`config.mk`:
```
export PLATFORM = asap7
export DESIGN_NAME = menu_screen_mux_flat
export DESIGN_NICKNAME = d
export VERILOG_FILES = /design/src/rtl/menu_screen_mux_if.sv /design/src/rtl/menu_screen_mux.sv /design/src/flat_wrapper.sv
export SDC_FILE = /design/constraint.sdc
export NUM_CORES = 1
export LEC_CHECK = 0
export ABC_CLOCK_PERIOD_IN_PS = 330
export BUFFER_PORTS_ARGS = -buffer_cell BUFx2_ASAP7_75t_R
export CAP_MARGIN = 20
export CORE_AREA = 1 1 6.9 7.1
export CORNER = TC
export CTS_CLUSTER_DIAMETER = 5
export DETAILED_ROUTE_END_ITERATION = 8
export DIE_AREA = 0 0 7.9 8.1
export PLACE_DENSITY = 0.95
export SYNTH_ARGS = -nofsm -noshare
export SYNTH_HDL_FRONTEND = slang
export SYNTH_SLANG_ARGS = --single-unit
```
`constraint.sdc`:
```
# times in ps, capacitances in fF
create_clock -name clk -period 330 [get_ports clk]
set_input_delay 33 -clock clk [delete_from_list [all_inputs] [get_ports clk]]
set_output_delay 33 -clock clk [all_outputs]
set_load 10 [all_outputs]
```
`src/rtl/menu_screen_mux_if.sv`:
```
// Bundle between the menu screen drawers, the screen-change controller and the video priority mux.
interface menu_screen_mux_if #(
    parameter int unsigned N_SCREENS = 4,
    parameter int unsigned SEL_W     = 2
) ();
    logic                   startOfFrame;
    logic                   sel_valid;
    logic [SEL_W-1:0]       sel_req;
    logic [N_SCREENS-1:0]   drawingRequestIn;
    logic [8*N_SCREENS-1:0] RGBIn;
    logic                   drawingRequestOut;
    logic [7:0]             RGBOut;
    logic [SEL_W-1:0]       active_sel;
    logic                   busy;

    modport master (
        output startOfFrame, sel_valid, sel_req, drawingRequestIn, RGBIn,
        input  drawingRequestOut, RGBOut, active_sel, busy
    );

    modport slave (
        input  startOfFrame, sel_valid, sel_req, drawingRequestIn, RGBIn,
        output drawingRequestOut, RGBOut, active_sel, busy
    );
endinterface

```
`src/rtl/menu_screen_mux.sv`:
```
// Frame-synchronous N-way menu screen selector with an optional blank transition
// of programmable length and a one-cycle registered RGB/drawing-request pipeline.
module menu_screen_mux #(
    parameter int unsigned N_SCREENS    = 4,
    parameter int unsigned SEL_W        = 2,
    parameter int unsigned INIT_SEL     = 0,
    parameter int unsigned TRANS_FRAMES = 2,
    parameter logic [7:0]  BLANK_RGB    = 8'h00
) (
    input logic              clk,
    input logic              resetN,
    menu_screen_mux_if.slave bus
);
    localparam int unsigned CNT_W    = 4;
    localparam int unsigned CNT_LOAD = (TRANS_FRAMES > 0) ? TRANS_FRAMES - 1 : 0;

    typedef enum logic [1:0] {IDLE, WAIT_SOF, BLANK} state_t;

    state_t           state;
    logic [SEL_W-1:0] pending_sel;
    logic [CNT_W-1:0] frame_cnt;

    logic             req_ok_c;
    logic [SEL_W-1:0] next_pending_c;
    logic             sel_dr_c;
    logic [7:0]       sel_rgb_c;

    // Out-of-range indices are dropped; a request arriving on the commit cycle still wins.
    assign req_ok_c       = bus.sel_valid && (32'(bus.sel_req) < N_SCREENS);
    assign next_pending_c = req_ok_c ? bus.sel_req : pending_sel;

    // Channel select for the currently committed screen.
    always_comb begin
        sel_dr_c  = 1'b0;
        sel_rgb_c = 8'h00;
        for (int i = 0; i < int'(N_SCREENS); i++) begin
            if (bus.active_sel == SEL_W'(i)) begin
                sel_dr_c  = bus.drawingRequestIn[i];
                sel_rgb_c = bus.RGBIn[8*i +: 8];
            end
        end
    end

    always_ff @(posedge clk) begin
        if (!resetN) begin
            state                 <= IDLE;
            pending_sel           <= SEL_W'(INIT_SEL);
            frame_cnt             <= '0;
            bus.active_sel        <= SEL_W'(INIT_SEL);
            bus.busy              <= 1'b0;
            bus.drawingRequestOut <= 1'b0;
            bus.RGBOut            <= 8'h00;
        end else begin
            // Output pipeline follows the state held before this edge.
            if (state == BLANK) begin
                bus.drawingRequestOut <= 1'b1;
                bus.RGBOut            <= BLANK_RGB;
            end else begin
                bus.drawingRequestOut <= sel_dr_c;
                bus.RGBOut            <= sel_rgb_c;
            end

            case (state)
                IDLE: begin
                    // startOfFrame is deliberately not consumed here.
                    if (req_ok_c && (bus.sel_req != bus.active_sel)) begin
                        pending_sel <= bus.sel_req;
                        bus.busy    <= 1'b1;
                        state       <= WAIT_SOF;
                    end
                end
                WAIT_SOF: begin
                    pending_sel <= next_pending_c;
                    if (bus.startOfFrame) begin
                        if (TRANS_FRAMES == 0) begin
                            bus.active_sel <= next_pending_c;
                            bus.busy       <= 1'b0;
                            state          <= IDLE;
                        end else begin
                            frame_cnt <= CNT_W'(CNT_LOAD);
                            state     <= BLANK;
                        end
                    end
                end
                BLANK: begin
                    pending_sel <= next_pending_c;
                    if (bus.startOfFrame) begin
                        if (frame_cnt == '0) begin
                            bus.active_sel <= next_pending_c;
                            bus.busy       <= 1'b0;
                            state          <= IDLE;
                        end else begin
                            frame_cnt <= frame_cnt - CNT_W'(1);
                        end
                    end
                end
                default: state <= IDLE;
            endcase
        end
    end
endmodule
```
`src/flat_wrapper.sv`:
```
// flat-port wrapper written by rule: the top's interface ports become plain ports
module menu_screen_mux_flat 
#(
    parameter int unsigned N_SCREENS    = 4,
    parameter int unsigned SEL_W        = 2,
    parameter int unsigned INIT_SEL     = 0,
    parameter int unsigned TRANS_FRAMES = 2,
    parameter logic [7:0]  BLANK_RGB    = 8'h00
)
  (clk, resetN, bus_startOfFrame, bus_sel_valid, bus_sel_req, bus_drawingRequestIn, bus_RGBIn, bus_drawingRequestOut, bus_RGBOut, bus_active_sel, bus_busy);
  menu_screen_mux_if #(.N_SCREENS(N_SCREENS), .SEL_W(SEL_W)) bus_i ();
  input logic clk;
  input logic resetN;
  input wire logic [$bits(bus_i.startOfFrame)-1:0] bus_startOfFrame;
  input wire logic [$bits(bus_i.sel_valid)-1:0] bus_sel_valid;
  input wire logic [$bits(bus_i.sel_req)-1:0] bus_sel_req;
  input wire logic [$bits(bus_i.drawingRequestIn)-1:0] bus_drawingRequestIn;
  input wire logic [$bits(bus_i.RGBIn)-1:0] bus_RGBIn;
  output wire logic [$bits(bus_i.drawingRequestOut)-1:0] bus_drawingRequestOut;
  output wire logic [$bits(bus_i.RGBOut)-1:0] bus_RGBOut;
  output wire logic [$bits(bus_i.active_sel)-1:0] bus_active_sel;
  output wire logic [$bits(bus_i.busy)-1:0] bus_busy;
  assign bus_i.startOfFrame = bus_startOfFrame;
  assign bus_i.sel_valid = bus_sel_valid;
  assign bus_i.sel_req = bus_sel_req;
  assign bus_i.drawingRequestIn = bus_drawingRequestIn;
  assign bus_i.RGBIn = bus_RGBIn;
  assign bus_drawingRequestOut = bus_i.drawingRequestOut;
  assign bus_RGBOut = bus_i.RGBOut;
  assign bus_active_sel = bus_i.active_sel;
  assign bus_busy = bus_i.busy;
  menu_screen_mux #(.N_SCREENS(N_SCREENS), .SEL_W(SEL_W), .INIT_SEL(INIT_SEL), .TRANS_FRAMES(TRANS_FRAMES), .BLANK_RGB(BLANK_RGB)) u_core (.clk(clk), .resetN(resetN), .bus(bus_i));
endmodule
```
Yosys cells after proc, flatten, opt, wreduce, memory -nomap -nowiden
Index checks and enable logic that the tools add are counted.
Operators by class
  $lt $le $gt $ge: 0
  shifts and indexed selects: 0
  equality and inequality tests: 11
  multipliers: 0
  add/subtract/negate cells: 1
  mux-type cells: 25
  div/mod/pow operators: 0
  bitwise operators: 1
  reduce and logical (&&, ||, !) cells: 14
Operators by type and width (number)
  8-bit 2-to-1 mux: 4
  2-bit 2-to-1 mux: 6
  4-bit 2-to-1 mux: 3
  4-bit AND reduction: 3
  1-bit 2-to-1 mux: 8
  2-bit != test (second input constant): 4
  4-bit one-hot mux with 2 select lines: 1
  2-bit equality test (second input constant): 3
  2-bit one-hot mux with 3 select lines: 1
  2-bit nonzero test: 3
  2-bit by 1-bit equality test with 1-bit output (second input constant): 2
  2-bit logical NOT: 2
  4-bit logical NOT: 1
  2-bit one-hot mux with 2 select lines: 1
  2-bit OR reduction: 2
  4-bit by 1-bit subtractor with 4-bit output (second input constant): 1
  3-bit AND reduction: 1
  2-bit by 1-bit != test with 1-bit output (second input constant): 1
  2-bit != test: 1
  1-bit one-hot mux with 2 select lines: 1
  2-bit AND reduction: 1
  1-bit logical AND: 1
  1-bit inverter: 1
Storage, ports and cells
  memory bits (writable): 0
  word-level logic and storage cells: 59
  output and inout port bits: 12
  memories: 0
  latch bits: 0
  flip-flop bits (word level): 20
  ROM bits: 0

Logic depth before layout (Yosys ltp)
  word-level depth: 6
  gate-level depth with buffers: 6
  mapped depth without buffers: 4

Worst setup path before layout
OpenSTA, ideal clock, no wires.
  path kind: reg2reg
  start: register u_core.bus.active_sel[0] (netlist name)
  end: register u_core.bus.RGBOut[0] (netlist name)
  setup time: 16.7 ps
  cell stages (with the launch flop): 7
  clock period less this slack: 211.1 ps
  data arrival time: 194.4 ps
  path slack: 118.9 ps
  cell sequence: DFFHQNx1 -> BUFx4f -> INVx1 -> BUFx3 -> BUFx3 -> OR3x1 -> AND2x2
On the way
  word-level cells in the longest chain between the ends: 5
  elaborated cells on any way between the ends: 8
  those cells by class: eq/ne: 3; mux: 4; reduce/logical: 1
Ends and longest elaborated chain
  2-bit logical NOT: line menu_screen_mux.sv:37  | if (bus.active_sel == SEL_W'(i)) begin
  8-bit 2-to-1 mux (3 in a row): line menu_screen_mux.sv:37
  8-bit 2-to-1 mux (*): line menu_screen_mux.sv:37
Mark *: on every way between the ends. The rest lies on a longest branch, timed or not.
A chain may end at the register's enable or synchronous reset.

Worst setup path in the final report
  start: register u_core.bus.active_sel[0] (netlist name)
  end: output bus_active_sel[0]
RTL lines
  end, declared: line flat_wrapper.sv:21  | output wire logic [$bits(bus_i.active_sel)-1:0] bus_active_sel;
No word-level cell between the ends.

==> results.json <==
{
  "run_status": "completed",
  "die_width_um": 7.90,
  "grt-busiest-layer": "M2",
  "post-route-worst-setup-slack_ps": 66.5,
  "synthesis.area_per_instance_um2": 0.119,
  "clock_skew_ps": 4.29,
  "timing.setup.tns_ps": 0,
  "ys_seq_area_frac": 0.328,
  "synthCells": 149,
  "setup.worst_path.end_class": "primary output",
  "clkLatencyLatePin_ps": 48,
  "synthMostInstantiatedCell": "AND2x2_ASAP7_75t_R",
  "m3_usage_grt": 0.120,
  "power.static_leakage_nw": 19.3,
  "synth_area_leader_cell": "DFFHQNx1_ASAP7_75t_R",
  "number_of_global_route_vias_before_repair": 1366,
  "post_route_wl_um": 350,
  "route.antenna.remaining_nets": 0,
  "finalNetCount": 240,
  "synthArstFlopShare": 0,
  "synth_nets": 191,
  "drive_above_1_share": 0.553,
  "total_congestion_overflow": 0,
  "period_needed_ps": 264,
  "cts.repair_timing.setup_buffer_count": 0,
  "ctsHtreeMaxLevel": 1,
  "drt_iter0_drc": 53,
  "cts_tree": "done",
  "drc": 0,
  "crit_path_max_fanout": 20,
  "grt.m4_usage": 0.0296,
  "timing.final.crit_share": 0.799,
  "post_cts_resize_count": 0,
  "critPathMaxStageDelay_ps": 64,
  "final_wtd_congestion": 0.493,
  "critical-path-slowest-cell": "INVx1_ASAP7_75t_R",
  "ctsRootBufferMaster": "BUFx2_ASAP7_75t_R",
  "wire_per_inst_um": 1.45,
  "die_h_um": 8.10,
  "m4_wirelength_um": 41,
  "setup.worst_path.class": "register to primary output",
  "placeableCoreArea_um2": 34.6,
  "holdBufCountCts": 0,
  "dominantRegCellSynth": "DFFHQNx1_ASAP7_75t_R",
  "dr_total_vias": 1467,
  "timing_max_transition_violations_final": 0,
  "grt_pass1_wl_um": 563,
  "cts_max_path_buffers": 2,
  "fp.dieArea_um2": 64.0,
  "ys_warn_count": 1,
  "pin_count_of_the_biggest_net_entering_global_routing": 21,
  "ys_top_cells_by_area": "DFFHQNx1_ASAP7_75t_R 33%, AND2x2_ASAP7_75t_R 11%, OR3x1_ASAP7_75t_R 7.9%",
  "cts.clk_slew.worst_paths_ps": 36,
  "floorplan.rows": 22,
  "yosys_register_bits": 20,
  "max_freq_mhz": 3790,
  "detail_route.first_pass.iterations": 3,
  "route.m3.wl_um": 153,
  "post_synth_most_frequent_cells": "22 x AND2x2_ASAP7_75t_R, 20 x DFFHQNx1_ASAP7_75t_R, 16 x INVx1_ASAP7_75t_R, 16 x OR3x1_ASAP7_75t_R",
  "post-synth-top-area-fraction": 0.328,
  "worst_ir_drop_vdd_v": 0.00628,
  "drt-m2-wl_um": 121,
  "io_pins": 54,
  "netlist_area_um2": 17.8,
  "tightest_slew_ps": 128,
  "global_route.usage.m2": 0.147,
  "crit_arrival_ps": 231,
  "hold_path_class": "input port to register",
  "worst_ep_required_time_ps": 297,
  "clock_sink_count": 20,
  "rsz0062_at_grt": "no",
  "critical_path.top_delay_family": "buffers and inverters",
  "tritoncts.num_buffers": 3,
  "final_count_of_negative_setup_slack_endpoints": 0,
  "netlist-cell-type-count": 26,
  "number_of_failing_hold_endpoints_at_the_final_stage": 0,
  "crit_path_start": "u_core.bus.active_sel[0]",
  "slack_of_the_worst_reg_to_reg_path_ps": 96,
  "max_cap_violations": 0,
  "critical_path.reg2reg.startpoint": "u_core.state[1]",
  "vias_per_cell": 6.09,
  "globalRouteTotalUtil": 0.0696,
  "worst-path-buf-inv": 2,
  "pre_cts_slack_ps": 98.1,
  "io_buffers": 53,
  "timing.critical_path.cells": "INVx1 -> BUFx2",
  "hpwl_um": 282,
  "power_density_mw_per_mm2": 7410,
  "floorplan.initialDensity": 0.513,
  "hp-start": "resetN",
  "critical_path.startpoint_type": "register",
  "timing.slew.headroom": 0.599,
  "diodes": 0,
  "syn2layout_area_growth_pct": 26.3
}
## cell families (layout without fill, tap and decap cells)
logic type	Yosys count	after routing	synth area share
AOI/OAI and AO/OA	42	42	0.262
buffers and inverters	28	76	0.0993
and+or+nand+nor	57	57	0.292
DFF	20	20	0.328
xor gates and xnor gates	2	2	0.0181
## cells in the final DEF, fill, tap and decap left out
cell	n
OA211x2_ASAP7_75t_R	11
AND4x1_ASAP7_75t_R	1
AOI21x1_ASAP7_75t_R	4
AND5x1_ASAP7_75t_R	1
AND4x2_ASAP7_75t_R	3
INVx1_ASAP7_75t_R	16
NOR3x1_ASAP7_75t_R	1
BUFx4f_ASAP7_75t_R	1
AOI211x1_ASAP7_75t_R	1
OA21x2_ASAP7_75t_R	10
DFFHQNx1_ASAP7_75t_R	20
BUFx3_ASAP7_75t_R	2
AND3x1_ASAP7_75t_R	4
NAND2x1_ASAP7_75t_R	6
AO221x1_ASAP7_75t_R	1
AND2x2_ASAP7_75t_R	22
OAI22x1_ASAP7_75t_R	1
AO21x1_ASAP7_75t_R	11
NOR2x1_ASAP7_75t_R	3
OAI21x1_ASAP7_75t_R	2
BUFx2_ASAP7_75t_R	56
INVx3_ASAP7_75t_R	1
OA31x2_ASAP7_75t_R	1
OR3x1_ASAP7_75t_R	16
XNOR2x2_ASAP7_75t_R	2
## final timing paths
kind                                       endpoint  cells past startpoint
worst min register to register      u_core.bus.busy                      2
worst min-delay path                u_core.state[0]                      2
worst max-delay path              bus_active_sel[0]                      2
worst max register to register  u_core.frame_cnt[2]                      4
## stage by stage
step           std cells  hold slack [ps]  utilization  power, mW  cell area (um^2)
6_report             241             15.4        0.647      0.166              22.4
5_1_grt              241             15.7        0.647      0.170              22.4
4_1_cts              241             15.2        0.647      0.167              22.4
3_5_place_dp         237             69.7        0.638      0.132              22.1
3_3_place_gp         237             70.2        0.638      0.131              22.1
2_1_floorplan        149             55.8            -      0.119              17.8
## report_power, final
group,switching [mW],total (mW),leakage [nW],internal [mW]
Clock,0.0224,0.0373,0.341,0.0149
Sequential,0.00353,0.0796,4.49,0.0761
Combinational,0.0256,0.0492,14.4,0.0236
## state kept, by name, indices dropped and copies added (netlist names)
signal                        cells
u_core.pending_sel                2
u_core.frame_cnt                  4
u_core.bus.active_sel             2
u_core.bus.busy                   1
u_core.bus.RGBOut                 8
u_core.state                      2
u_core.bus.drawingRequestOut      1
## per-layer routing
layer  vias up  share of wire
M1         604              -
M2         719           0.35
M3         113           0.44
M4          31           0.12
M5           0          0.097
M6           0              0
M7           -              0
## area by class of cell
class | instances | area (um^2)
Multi-Input combinational cell | 101 | 10.2
Timing Repair Buffer | 55 | 4.04
Sequential cell | 20 | 5.83
Inverter | 17 | 0.773
Clock buffer | 4 | 0.335
Fill cell | 183 | 12.2
Tap cell | 44 | 1.28
No activity file was read; power rests on OpenSTA's default activity.
